===== src/rtl/spi_cfg_pkg.sv =====
// Shared constants and FSM state type for the SPI configuration register file.
package spi_cfg_pkg;

    localparam int CMD_W  = 8;
    localparam int ADDR_W = 7;

    typedef enum logic [1:0] {
        IDLE   = 2'd0,
        CMD    = 2'd1,
        DATA   = 2'd2,
        COMMIT = 2'd3
    } state_t;

    // Register map of the SDR config path
    localparam int PHASE_INC = 0;
    localparam int GAIN      = 1;
    localparam int MODE      = 2;
    localparam int SPARE     = 3;

endpackage


===== src/rtl/spi_pin_sync.sv =====
// Three-flop synchroniser for one slow SPI pin; gives the synchronised level
// (after two flops) and single-cycle rise/fall pulses from the third flop.
module spi_pin_sync #(
    parameter logic RST_VAL = 1'b0
) (
    input  logic CLK,
    input  logic RSTb,
    input  logic pin,
    output logic level,
    output logic rise,
    output logic fall
);

    logic [2:0] sync_r;

    // Shift the raw pin through the synchroniser chain
    always_ff @(posedge CLK) begin
        if (!RSTb) begin
            sync_r <= {3{RST_VAL}};
        end else begin
            sync_r <= {sync_r[1:0], pin};
        end
    end

    assign level = sync_r[1];
    assign rise  = sync_r[1] & ~sync_r[2];
    assign fall  = ~sync_r[1] & sync_r[2];

endmodule


===== src/rtl/spi_cfg_regfile.sv =====
// SPI slave register file: 8-bit {rw, addr} command then DATA_W data bits.
// Optional MISO readback is enabled by defining SPI_CFG_READBACK_EN.
module spi_cfg_regfile
    import spi_cfg_pkg::*;
#(
    parameter int                           DATA_W    = 24,
    parameter int                           NUM_REGS  = 4,
    parameter logic [NUM_REGS*DATA_W-1:0]   RESET_VAL = {(NUM_REGS*DATA_W){1'b0}}
) (
    input  logic                         CLK,
    input  logic                         RSTb,
    input  logic                         SCK,
    input  logic                         CS,
    input  logic                         MOSI,
    output logic                         MISO,
    output logic [NUM_REGS*DATA_W-1:0]   regs,
    output logic [NUM_REGS-1:0]          wr_stb,
    output logic                         frame_err
);

    localparam int CNT_W = $clog2(DATA_W + 2);

    logic              cs_lvl_s, cs_rise_s, cs_fall_s;
    logic              sck_lvl_s, sck_rise_s, sck_fall_s;
    logic              mosi_lvl_s, mosi_rise_s, mosi_fall_s;

    state_t            state_r;
    logic [DATA_W-1:0] shift_r;
    logic [CNT_W-1:0]  cnt_r;
    logic              rw_r;
    logic [ADDR_W-1:0] addr_r;
    logic [DATA_W-1:0] regs_r [NUM_REGS];
    logic [NUM_REGS-1:0] wr_stb_r;
    logic              frame_err_r;

    logic              cmd_done_s;
    logic              cmd_rw_s;
    logic [ADDR_W-1:0] cmd_addr_s;
    logic              in_range_s;

    spi_pin_sync #(.RST_VAL(1'b1)) u_sync_cs (
        .CLK(CLK), .RSTb(RSTb), .pin(CS),
        .level(cs_lvl_s), .rise(cs_rise_s), .fall(cs_fall_s)
    );

    spi_pin_sync #(.RST_VAL(1'b0)) u_sync_sck (
        .CLK(CLK), .RSTb(RSTb), .pin(SCK),
        .level(sck_lvl_s), .rise(sck_rise_s), .fall(sck_fall_s)
    );

    spi_pin_sync #(.RST_VAL(1'b0)) u_sync_mosi (
        .CLK(CLK), .RSTb(RSTb), .pin(MOSI),
        .level(mosi_lvl_s), .rise(mosi_rise_s), .fall(mosi_fall_s)
    );

    // The eighth command bit is still on the MOSI sync output when the command completes
    assign cmd_rw_s   = shift_r[CMD_W-2];
    assign cmd_addr_s = {shift_r[ADDR_W-2:0], mosi_lvl_s};
    assign cmd_done_s = (state_r == CMD) && !cs_rise_s && sck_rise_s
                        && (cnt_r == CNT_W'(CMD_W - 1));
    assign in_range_s = ({1'b0, addr_r} < 8'(NUM_REGS));

    // Frame FSM, shift register and register storage
    always_ff @(posedge CLK) begin
        if (!RSTb) begin
            state_r     <= IDLE;
            shift_r     <= {DATA_W{1'b0}};
            cnt_r       <= {CNT_W{1'b0}};
            rw_r        <= 1'b0;
            addr_r      <= {ADDR_W{1'b0}};
            wr_stb_r    <= {NUM_REGS{1'b0}};
            frame_err_r <= 1'b0;
            for (int i = 0; i < NUM_REGS; i++) begin
                regs_r[i] <= RESET_VAL[i*DATA_W +: DATA_W];
            end
        end else begin
            wr_stb_r    <= {NUM_REGS{1'b0}};
            frame_err_r <= 1'b0;
            case (state_r)
                IDLE: begin
                    if (cs_fall_s) begin
                        state_r <= CMD;
                        shift_r <= {DATA_W{1'b0}};
                        cnt_r   <= {CNT_W{1'b0}};
                    end
                end
                CMD: begin
                    if (cs_rise_s) begin
                        state_r     <= IDLE;
                        frame_err_r <= 1'b1;
                    end else if (cmd_done_s) begin
                        rw_r    <= cmd_rw_s;
                        addr_r  <= cmd_addr_s;
                        shift_r <= {DATA_W{1'b0}};
                        cnt_r   <= {CNT_W{1'b0}};
                        state_r <= DATA;
                    end else if (sck_rise_s) begin
                        shift_r <= {shift_r[DATA_W-2:0], mosi_lvl_s};
                        cnt_r   <= cnt_r + CNT_W'(1);
                    end
                end
                DATA: begin
                    if (cs_rise_s) begin
                        if (cnt_r == CNT_W'(DATA_W)) begin
                            state_r <= COMMIT;
                        end else begin
                            state_r     <= IDLE;
                            frame_err_r <= 1'b1;
                        end
                    end else if (sck_rise_s) begin
                        shift_r <= {shift_r[DATA_W-2:0], mosi_lvl_s};
                        if (cnt_r != CNT_W'(DATA_W + 1)) begin
                            cnt_r <= cnt_r + CNT_W'(1);
                        end
                    end
                end
                COMMIT: begin
                    state_r <= IDLE;
                    if (!in_range_s) begin
                        frame_err_r <= 1'b1;
                    end else if (!rw_r) begin
                        for (int i = 0; i < NUM_REGS; i++) begin
                            if (addr_r == ADDR_W'(i)) begin
                                regs_r[i]   <= shift_r;
                                wr_stb_r[i] <= 1'b1;
                            end
                        end
                    end
                end
                default: begin
                    state_r <= IDLE;
                end
            endcase
        end
    end

    for (genvar g = 0; g < NUM_REGS; g++) begin : g_regs_out
        assign regs[g*DATA_W +: DATA_W] = regs_r[g];
    end

    assign wr_stb    = wr_stb_r;
    assign frame_err = frame_err_r;

`ifdef SPI_CFG_READBACK_EN
    logic [DATA_W-1:0] rd_word_s;
    logic [DATA_W-1:0] miso_sh_r;
    logic              miso_r;

    // Select the addressed register for readback; out-of-range reads as zero
    always_comb begin
        rd_word_s = {DATA_W{1'b0}};
        for (int i = 0; i < NUM_REGS; i++) begin
            if (cmd_addr_s == ADDR_W'(i)) begin
                rd_word_s = regs_r[i];
            end else begin
                rd_word_s = rd_word_s;
            end
        end
    end

    // MISO shifter; the first SCK fall after the command keeps the preloaded MSB
    always_ff @(posedge CLK) begin
        if (!RSTb) begin
            miso_r    <= 1'b0;
            miso_sh_r <= {DATA_W{1'b0}};
        end else if (cmd_done_s && cmd_rw_s) begin
            miso_r    <= rd_word_s[DATA_W-1];
            miso_sh_r <= {rd_word_s[DATA_W-2:0], 1'b0};
        end else if ((state_r == DATA) && rw_r && !cs_lvl_s && sck_fall_s
                     && (cnt_r != {CNT_W{1'b0}})) begin
            miso_r    <= miso_sh_r[DATA_W-1];
            miso_sh_r <= {miso_sh_r[DATA_W-2:0], 1'b0};
        end else if ((state_r != DATA) || cs_lvl_s) begin
            miso_r <= 1'b0;
        end
    end

    assign MISO = miso_r;
`else
    assign MISO = 1'b0;
`endif

endmodule


===== config.mk =====
export PLATFORM = ihp-sg13g2
export DESIGN_NAME = spi_cfg_regfile
export DESIGN_NICKNAME = d
export VERILOG_FILES = /design/src/rtl/spi_cfg_pkg.sv /design/src/rtl/spi_pin_sync.sv /design/src/rtl/spi_cfg_regfile.sv
export SDC_FILE = /design/constraint.sdc
export NUM_CORES = 1
export LEC_CHECK = 0
export BUFFER_PORTS_ARGS = -buffer_cell sg13g2_buf_1
export CAP_MARGIN = 15
export CORE_MARGIN = 20
export CORE_UTILIZATION = 35
export CTS_CLUSTER_DIAMETER = 150
export DETAILED_ROUTE_END_ITERATION = 12
export GPL_ROUTABILITY_DRIVEN = 0
export GPL_TIMING_DRIVEN = 0
export HOLD_SLACK_MARGIN = 0.03
export PLACE_DENSITY_LB_ADDON = 0.15
export SYNTH_ARGS = -nofsm -noshare
export SYNTH_HDL_FRONTEND = slang
export SYNTH_SLANG_ARGS = --single-unit

===== constraint.sdc =====
create_clock -name CLK -period 1.5 [get_ports CLK]
set_input_delay 0.075 -clock CLK [delete_from_list [all_inputs] [get_ports CLK]]
set_output_delay 0.075 -clock CLK [all_outputs]
set_load 0.01 [all_outputs]

After elaboration in Yosys (flattened, before gate mapping)

Memories as Yosys holds them, arrays and structs flattened.
Index checks and enable logic that the tools add are counted.
Widths: inputs -> output; s select.

Shift-type cells: 0
Order comparisons: 1
Bitwise logic cells: 14
Reduce and logical (&&, ||, !) cells: 12
Mux-type cells: 54
Equal/unequal tests: 17
$mul: 0
Div/mod/pow operators: 0
Add/sub/neg operators: 1

Operators by type and width:

| cell                | count |
|---|---|
| $mux 24             | 9 |
| $pmux 24 s3         | 1 |
| $mux 5              | 7 |
| $mux 1              | 29 |
| $pmux 5 s3          | 1 |
| $eq 7x2->1 const B  | 2 |
| $ne 2x2->1 const B  | 6 |
| $mux 2              | 5 |
| $pmux 2 s4          | 1 |
| $eq 7x1->1 const B  | 1 |
| $logic_not 7->1     | 1 |
| $lt 7x3->1 const B  | 1 |
| $not 1->1           | 7 |
| $reduce_and 7->1    | 1 |
| $ne 3x3->1 const B  | 2 |
| $reduce_and 3->1    | 2 |
| $add 5x1->5 const B | 1 |
| $eq 5x3->1 const B  | 1 |
| $eq 5x5->1 const B  | 1 |
| $ne 5x5->1 const B  | 1 |
| $eq 2x2->1 const B  | 2 |
| $or 1x1->1          | 4 |
| $reduce_and 4->1    | 1 |
| $reduce_or 4->1     | 1 |
| other kinds (7)     | 11 |

Output and inout port bits: 102
Memories: 1
Register bits after elaboration: 52
Memory bits (read-only): 0
Bits in writable memories: 96
Input bits: 5
Latch bits: 0

Memories:

| memory | depth | width | rd ports | clocked after memory_dff | write ports | line                  | source |
|---|---|---|---|---|---|---|---|
| regs_r | 4     | 24    | 4        | 0                        | 4           | spi_cfg_regfile.sv:32 | `logic [DATA_W-1:0] regs_r [NUM_REGS];` |

Depth between registers and ports, before layout

Gate-level depths: netlist (run 1).

Word-level depth: 9
Depth in mapped cells: 8

Hierarchy

A second synthesis (run 1) with hierarchy kept.

Cell total of the unflattened synthesis: 627
Area total of the unflattened synthesis: 12,131.0 sq um

Modules (own cells, without submodules):

| module          | cells an instance | instances | seq. area each (sq um) | area an instance (sq um) |
|---|---|---|---|---|
| spi_cfg_regfile | 600               | 1         | 6,858.4                | 11,510.5 |
| spi_pin_sync    | 9                 | 3         | 147.0                  | 206.8 |

Least setup slack after synthesis (run 1)

OpenSTA, ideal clock, no wires.

Path kind: reg-to-reg
Start: reg addr_r[3]
End: mem regs_r[2][13]
Cell stages (with the launch flop): 8
Setup slack: 0.273 ns
Arrival: 1.106 ns
Period minus slack after synthesis: 1.227 ns
Setup time: 0.121 ns
Data required time: 1.379 ns
Path through: dfrbpq_1 or4_1 or4_1 buf_4 nor3_2 buf_8 buf_16 o21ai_1

RTL lines:

| element                | line                  | source |
|---|---|---|
| start, declared        | spi_cfg_regfile.sv:31 | `logic [ADDR_W-1:0] addr_r;` |
| start signal, assigned | spi_cfg_regfile.sv:70 | `addr_r <= {ADDR_W{1'b0}};` |
| start signal, assigned | spi_cfg_regfile.sv:93 | `addr_r <= cmd_addr_s;` |
| end, declared          | spi_cfg_regfile.sv:32 |  |

==> results of run 1 <==
==> final timing paths <==
kind                                      startpoint              endpoint  slack, ns
worst max register to register             addr_r[4]         regs_r[1][22]       0.04
worst min-delay path                            RSTb         regs_r[1][23]       0.15
worst max-delay path                       addr_r[4]         regs_r[1][22]       0.04
worst min register to register  u_sync_sck.sync_r[0]  u_sync_sck.sync_r[1]       0.26
==> report_power, final <==
| group | total, mW | switching [mW] | internal, mW |
|---|---|---|---|
| logic | 0.178 | 0.128 | 0.0503 |
| clock network | 4.58 | 1.40 | 3.18 |
| registers | 5.35 | 0.00291 | 5.35 |
| total | 10.1 | 1.53 | 8.58 |
==> layout by cell type (no fill, tap or decap), types with 2 or more instances in the layout <==
cell,count
buf_16,29
nand2_1,242
or4_1,6
dfrbpq_1,147
o21ai_1,113
nand4_1,4
buf_8,58
buf_1,166
nand3_1,4
or3_1,2
a21oi_1,38
tiehi,148
buf_2,17
buf_4,14
nor3_2,4
nor2b_1,4
and2_1,10
nor3_1,7
nand2_2,13
dlygate4sd3_1,3
nor2_1,3
inv_1,20
nand2b_1,9
==> timing repair <==
action | in CTS | in global routing
setup endpoints to repair | 117 | 84
hold endpoints to repair | 3 | 0
hold buffers | 3 | 0
cloned | 0 | 0
resized for setup | 58 | 46
pin swaps | 9 | 16
setup buffers | 12 | 13
==> stage by stage <==
stage | cells | hold slack (ns)
final | 1069 | 0.146
after global routing | 1069 | 0.142
after CTS | 1057 | 0.115
after detailed placement | 981 | 0.229
after global placement | 936 | 0.228
after floorplan | 831 | 0.166
==> cells by family after synthesis <==
kind of cell,count (synthesis),share of synthesized area [%]
other,2,0.121
buffers and inverters,69,7.33
and+or+nand+nor,310,20.2
muxes,1,0.151
AOI/OAI and AO/OA,153,11.6
DFF,148,60.4
xor gates and xnor gates,1,0.121
==> cells in the mapped netlist <==
master      n  share of area [%]
tielo       1              0.060
nand2b_1    9               0.68
buf_4       8               0.97
dfrbpq_1  148                 60
nand4_1     4               0.36
nor2b_1     4               0.30
a21oi_1    38                2.9
nor3_1      7               0.53
or4_1       6               0.73
xor2_1      1               0.12
buf_8      10                2.0
buf_1      28                1.7
a21o_1      1               0.11
nor2_1      3               0.18
and2_1     10               0.76
o21ai_1   113                8.5
a22oi_1     1              0.090
nand2_1   255                 15
buf_2      11               0.83
tiehi       1              0.060
buf_16      4                1.5
or3_1       2               0.21
nor2_2      1              0.091
and4_1      1               0.12
nand3_1     4               0.30
nor3_2      4               0.54
inv_1       8               0.36
mux2_1      1               0.15
==> sequential cells by signal, summed over array words and instances (netlist names) <==
signal,flops
frame_err,1
rw_r,1
u_sync_cs.sync_r,3
shift_r,24
cnt_r,5
state_r,2
u_sync_sck.sync_r,3
regs_r,96
wr_stb,4
u_sync_mosi.sync_r,2
addr_r,7
==> metal layers <==
metal / wire length, um / up-vias / GRT usage (%) / part of all wire [%]
Metal1: - / 2969 / - / -
Metal5: 0 / - / 0 / 0
Metal2: 13700 / 2423 / 17.3 / 50
Metal4: 693 / 0 / 0.129 / 2.5
Metal3: 13200 / 81 / 12.4 / 48
==> cell type report <==
cell class / instances / share of cell area, %
Multi-Input combinational cell: 465 / 23.4
Inverter: 8 / 0.262
Sequential cell: 148 / 43.6
Tie cell: 149 / 6.50
Buffer: 60 / 5.38
Timing Repair Buffer: 178 / 11.4
Clock inverter: 12 / 0.393
Clock buffer: 49 / 9.04
==> critical path, cell delays in order (launching register included) <==
cell	delay, ns
dfrbpq_2	0.18
or4_1	0.22
or4_1	0.23
buf_8	0.10
nor3_2	0.15
buf_4	0.17
buf_16	0.08
buf_16	0.07
buf_16	0.07
o21ai_1	0.06
==> results.json, run 1 <==
{
  "dp_hpwl_um": 20900,
  "hold_path_class": "in2reg",
  "clk_root_buffer_cell": "buf_8",
  "slew_violations": 0,
  "finalSetupViolCount": 0,
  "num_antenna_cells": 0,
  "wl_per_cell_um": 25.8,
  "ys_types": 28,
  "drv_cap": 0,
  "skew_ns": 0.00742,
  "first_pass_iters": 4,
  "cts_tree": "done",
  "die_x_um": 225,
  "drv_fanout": 1,
  "fin_util_pct": 49.6,
  "slew_headroom_pct": 89.0,
  "drt_iter0_drc": 179,
  "cts_buffers": 49,
  "multi_input_area_um2": 3900,
  "ys_ff_latch": 148,
  "p_leak_nw": 1160,
  "worstRegToRegCells": 9,
  "portBuffers": 105,
  "dieHeight_um": 225,
  "tapCellCount": 0,
  "nets": 1064,
  "cp_data_arrival_time_ns": 1.70,
  "antenna_found_initial": 0,
  "synth_area_um2": 12000,
  "grt_usage_pct": 7.34,
  "clk_pin_slew_ns": 0.03,
  "worst_pin_slew_ns": 0.276,
  "grt_overflow": 0,
  "cts_sinks": 148,
  "violations": "fanout limit",
  "remaining_drc_errors": 0,
  "rsz0062_at_grt": "true",
  "dpl_cell_area_um2": 14200,
  "post-route-min-period_ns": 1.46,
  "setup_ws_ns": 0.0434,
  "syn_avg_cell_area_um2": 17.5,
  "start_util_pct": 35.8,
  "tns_ns": 0,
  "path_class": "reg2reg",
  "startpoint_type": "flop",
  "die_area_um2": 50700,
  "ir_drop_v": 0.0271,
  "power.total_mw": 10.1,
  "clock_latency_ns": 0.37,
  "regArea_um2": 7250,
  "area_delta_synth_final_pct": 38.7,
  "htreeDepth": 5,
  "yosysWarnings": 1,
  "syn-instance-count": 684,
  "core-area_um2": 33500,
  "ant_nets": 0,
  "layout-drive-gt1-share_pct": 12.8,
  "outcome": "finished with violations",
  "dr_total_vias": 5473,
  "pre_cts_ws_ns": -0.586,
  "drt_wl_total_um": 27600,
  "min_path_cells": 5,
  "fillers": 1956,
  "fmax_mhz": 687,
  "grt_pass1_wl_um": 41200,
  "powerDensity_nw_per_um2": 608,
  "final_area_um2": 16600,
  "fp-row-count": 48,
  "io_pins": 107,
  "hold_viol": 0,
  "cp.required_ns": 1.75,
  "seq_area_frac_synth_pct": 60.4,
  "ctsLongestPathBuffers": 3,
  "final.period_utilization_pct": 97.1,
  "grt_max_degree": 17,
  "grt_pass1_vias": 5732,
  "viasPerCell": 5.12,
  "crit_fanout": 8,
  "endpoint_kind": "flop"
}
(Power assumes the default switching activity.)
==> inputs of run 2 (changes only) <==
BUFFER_PORTS_ARGS = unset   (was -buffer_cell sg13g2_buf_1)
CORE_ASPECT_RATIO = 0.7   (was unset)
DONT_BUFFER_PORTS = 1   (was unset)
==> results.json, run 2 (synthesis gave the netlist of run 1 again) <==
{
  "outcome": "finished with violations",
  "violations": "fanout limit",
  "grt_pass1_wl_um": 40400,
  "slew_violations": 0,
  "tns_ns": 0,
  "crit_start": "addr_r[6]",
  "ant_nets": 0,
  "crit_fanout": 8,
  "finalSetupViolCount": 0,
  "cts_sinks": 148,
  "clockPowerShare_pct": 45.4,
  "start_util_pct": 35.9,
  "drv_fanout": 1,
  "remaining_drc_errors": 0,
  "ir_drop_v": 0.0137,
  "final_area_um2": 15600,
  "final_common_cell": "nand2_1",
  "fp-row-count": 40,
  "dieHeight_um": 195,
  "grt_usage_pct": 7.21,
  "seqPwrFrac_pct": 52.8,
  "nets": 953,
  "path_class": "reg2reg",
  "combPwrFrac_pct": 1.8,
  "clock_latency_ns": 0.36,
  "fmax_mhz": 696,
  "critPathBufInv": 4,
  "p_leak_nw": 1210,
  "final.period_utilization_pct": 95.8,
  "skew_ns": 0.00463,
  "portBuffers": 0,
  "critical-path-top-delay-family": "simple AND/OR/NAND/NOR gates",
  "cp.required_ns": 1.73,
  "tapCellCount": 0,
  "hold_path_class": "in2reg",
  "top_regs": "regs_r: 96 flops, shift_r: 24 flops, addr_r: 7 flops",
  "min_path_cells": 4,
  "powerDensity_nw_per_um2": 649,
  "dpl_cell_area_um2": 13400,
  "reg2reg_from": "addr_r[6]",
  "crit_slowest_cell": "or4_1",
  "ctsLongestPathBuffers": 3,
  "largest_reg_flops": 96,
  "crit_path_cell_trace": "or4_1, or4_1, buf_8, nor3_2, buf_2, buf_8, buf_4, nand2_1, o21ai_1",
  "drt_wl_total_um": 28300,
  "power.internal_mw": 8.59,
  "worst_pin_slew_ns": 0.280,
  "layout-drive-gt1-share_pct": 12.8,
  "area_delta_synth_final_pct": 30.2,
  "dr_total_vias": 5124,
  "switchingPower_mw": 1.56,
  "grt_pass1_vias": 5291,
  "pre_cts_ws_ns": -0.553,
  "first_pass_iters": 4,
  "wl_per_cell_um": 29.6,
  "largest-register": "regs_r",
  "cp_data_arrival_time_ns": 1.67,
  "slew_headroom_pct": 88.8,
  "viasPerCell": 5.35,
  "startpoint_type": "flop",
  "worst-path-stages": 9,
  "clk_root_buffer_cell": "buf_8",
  "num_antenna_cells": 0,
  "io_pins": 107,
  "clk_pin_slew_ns": 0.03,
  "grt_overflow": 0,
  "drv_cap": 0,
  "switching_share_pct": 15.4,
  "mostFrequentLayoutCells": "nand2_1 (252), dfrbpq_1 (148), tiehi (148), o21ai_1 (113), buf_8 (61)",
  "post-route-min-period_ns": 1.44,
  "setup_ws_ns": 0.0625,
  "dp_cells": 876,
  "die_area_um2": 50900,
  "die_x_um": 261,
  "drt_iter0_drc": 160,
  "cp_slowest_stage_delay_ns": 0.23,
  "antenna_found_initial": 0,
  "worstRegToRegCells": 9,
  "whs_ns": 0.0601,
  "fin_cells": 958,
  "cts_tree": "done",
  "htreeDepth": 5,
  "cts_buffers": 49,
  "grt_max_degree": 17,
  "hold_viol": 0,
  "core-area_um2": 33400,
  "dp_hpwl_um": 21700,
  "endpoint_kind": "flop",
  "min-delay-start": "RSTb"
}
run 2: cell types whose count changed in the layout (fill, tap and decap cells not counted):
cell           previous run  this run
buf_1                   166        57
nand2_1                 242       252
nand2_2                  13         3
buf_16                   29        23
buf_8                    58        61
dfrbpq_1                147       148
dfrbpq_2                  1         0
dlygate4sd3_1             3         4
run 2: final timing paths:
path                     endpoint  slack, ns
max reg2reg         regs_r[3][18]       0.06
max                 regs_r[3][18]       0.06
min                  regs_r[2][8]       0.06
min reg2reg  u_sync_sck.sync_r[1]       0.26
run 2: final cells by class:
class / count / area [um2]
multi-input combinational: 465 / 3860
tie: 149 / 1080
clock buffer: 49 / 1500
clock inverter: 12 / 65.3
timing repair buffer: 67 / 971
sequential: 148 / 7250
fill: 1972 / 17800
buffer: 60 / 844
inverter: 8 / 43.5
run 2: power groups by stage:
stage	sequential (mW)	combinational, mW	clock (mW)
6_report	5.35	0.185	4.61
5_1_grt	5.35	0.211	4.85
4_1_cts	5.35	0.174	4.66
3_5_place_dp	5.40	0.164	0
3_3_place_gp	5.40	0.147	0
2_1_floorplan	5.40	0.112	0
run 2: worst register-to-register path: stages, from the launching register on:
cell      delay [ns]
dfrbpq_1        0.18
or4_1           0.23
or4_1           0.23
buf_8           0.10
nor3_2          0.12
buf_2           0.13
buf_8           0.08
buf_4           0.12
nand2_1         0.07
o21ai_1         0.05
run 2: layer usage:
layer | wire (um) | GRT usage (%)
Metal2 | 13300 | 14.6
Metal3 | 14800 | 14.2
Metal4 | 212 | 0
Metal5 | 0 | 0
run 2: per-stage QoR:
step	util (%)	power [mW]
2_1_floorplan	-	5.51
3_3_place_gp	39.1	5.54
3_5_place_dp	40.1	5.56
4_1_cts	45.9	10.2
5_1_grt	46.8	10.4
6_report	46.8	10.1
run 2: timing repair:
action / in CTS / in global routing
endpoints found under the setup margin: 119 / 106
gates cloned: 0 / 0
hold buffers: 4 / 0
setup buffers: 10 / 8
resized for setup: 54 / 29
pin swaps: 5 / 12
endpoints found under the hold margin: 7 / 0
==> inputs of run 3 (changes only) <==
CORE_UTILIZATION = 42   (was 35)
==> results.json, run 3 (synthesis gave the netlist of run 1 again) <==
{
  "outcome": "finished with violations",
  "critical-path-top-delay-family": "simple AND/OR/NAND/NOR gates",
  "portBuffers": 0,
  "slew_headroom_pct": 89.4,
  "first_pass_iters": 4,
  "core-area_um2": 27400,
  "dieHeight_um": 181,
  "r2r_end": "regs_r[0][0]",
  "ant_nets": 0,
  "crit_start": "addr_r[6]",
  "die_area_um2": 43900,
  "grt_max_degree": 17,
  "grt_overflow": 0,
  "fp-row-count": 36,
  "wl_metal4_um": 591,
  "worstRegToRegCells": 9,
  "drt_wl_total_um": 27600,
  "remaining_drc_errors": 0,
  "ir_drop_v": 0.0201,
  "grt_pass1_wl_um": 40800,
  "drt_iter0_drc": 214,
  "wl_per_cell_um": 29.0,
  "tapCellCount": 0,
  "crit_path_cell_trace": "or4_1, or4_1, buf_8, nor3_2, buf_4, buf_8, buf_8, buf_4, o21ai_1",
  "startpoint_type": "flop",
  "cts_tree": "done",
  "violations": "fanout limit",
  "mostFrequentLayoutCells": "nand2_1 (250), tiehi (148), dfrbpq_1 (147), o21ai_1 (113), buf_8 (61)",
  "crit_slowest_cell": "or4_1",
  "largest-register": "regs_r",
  "layout-drive-gt1-share_pct": 13.4,
  "path_class": "reg2reg",
  "crit_fanout": 8,
  "cp_slowest_stage_delay_ns": 0.23,
  "reg2reg_from": "addr_r[6]",
  "dp_hpwl_um": 21400,
  "hold_path_class": "in2reg",
  "drv_cap": 0,
  "grt_pass1_vias": 5308,
  "clock_latency_ns": 0.37,
  "viasPerCell": 5.55,
  "fmax_mhz": 689,
  "slew_violations": 0,
  "crit_top_cell": "buf_8",
  "area_delta_synth_final_pct": 29.8,
  "clk_root_buffer_cell": "buf_8",
  "cp_data_arrival_time_ns": 1.70,
  "crit_path_end": "regs_r[0][0]",
  "antenna_found_initial": 0,
  "post-route-min-period_ns": 1.45,
  "metal2_length_um": 13400,
  "start_util_pct": 43.7,
  "final.period_utilization_pct": 96.8,
  "hold_viol": 0,
  "dp_cells": 876,
  "worst_pin_slew_ns": 0.266,
  "cp.required_ns": 1.75,
  "finalSetupViolCount": 0,
  "wl_metal3_um": 13700,
  "endpoint_kind": "flop",
  "dpl_cell_area_um2": 13400,
  "largest_reg_flops": 96,
  "critPathBufInv": 5,
  "whs_ns": 0.176,
  "ctsLongestPathBuffers": 3,
  "cts_sinks": 148,
  "rsz0062_at_grt": "false",
  "tns_ns": 0,
  "final_area_um2": 15600,
  "clk_pin_slew_ns": 0.03,
  "die_x_um": 242,
  "num_antenna_cells": 0,
  "powerDensity_nw_per_um2": 649,
  "worst-path-stages": 9,
  "skew_ns": 0.00520,
  "p_leak_nw": 852,
  "fin_cells": 954,
  "dr_total_vias": 5292,
  "drv_fanout": 1,
  "rrSetupSlack_ns": 0.05,
  "grt_usage_pct": 8.35,
  "nets": 949,
  "cts_buffers": 49,
  "io_pins": 107,
  "top_regs": "regs_r: 96 flops, shift_r: 24 flops, addr_r: 7 flops",
  "htreeDepth": 5,
  "final_common_cell": "nand2_1"
}
run 3: metrics by stage:
step                utilization [%]  worst slack [ns]  power, mW
floorplan                         -             0.273       5.51
global placement               47.6             0.100       5.54
detailed placement             48.8            -0.568       5.56
CTS                            55.9           0.00238       10.1
global route                   56.8          0.000209       10.4
finish                         56.8            0.0483       10.1
run 3: worst min-delay path by stage:
stage | startpoint | end | slack, ns | cells after the start
after floorplan | MOSI | u_sync_mosi.sync_r[0] | 0.17 | 1
after global placement | MOSI | u_sync_mosi.sync_r[0] | 0.17 | 1
after detailed placement | MOSI | u_sync_mosi.sync_r[0] | 0.17 | 1
after CTS | MOSI | u_sync_mosi.sync_r[0] | 0.15 | 2
after global routing | MOSI | u_sync_mosi.sync_r[0] | 0.16 | 2
final | MOSI | u_sync_mosi.sync_r[0] | 0.18 | 2
run 3: area by class of cell:
| type | count | area, um2 |
|---|---|---|
| multi-input cells | 465 | 3870 |
| tie cells | 149 | 1080 |
| fillers | 1440 | 11900 |
| clock buffers | 49 | 1500 |
| flip-flops and latches | 148 | 7250 |
| repair buffers | 63 | 909 |
| clock inverters | 12 | 65.3 |
| plain buffers | 60 | 849 |
| inverters | 8 | 43.5 |
run 3: routing by layer:
| metal | track usage, % | share of wire, % | vias up |
|---|---|---|---|
| Metal5 | 0 | 0 | - |
| Metal4 | 0 | 2.1 | 0 |
| Metal3 | 15.2 | 49 | 95 |
| Metal2 | 18.5 | 48 | 2434 |
| Metal1 | - | - | 2763 |
run 3: timing repair:
item                                    CTS  global route
resized for setup                        57            33
pin swaps                                 7            14
endpoints found under the setup margin  118            87
setup buffers                            10             4
hold endpoints to repair                  9             0
hold buffers                              4             0
run 3: power breakdown:
part / total (mW) / switching (mW) / internal (mW)
Sequential: 5.35 / 0.00292 / 5.35
Combinational: 0.181 / 0.130 / 0.0503
Clock: 4.57 / 1.39 / 3.18
Total: 10.1 / 1.52 / 8.58
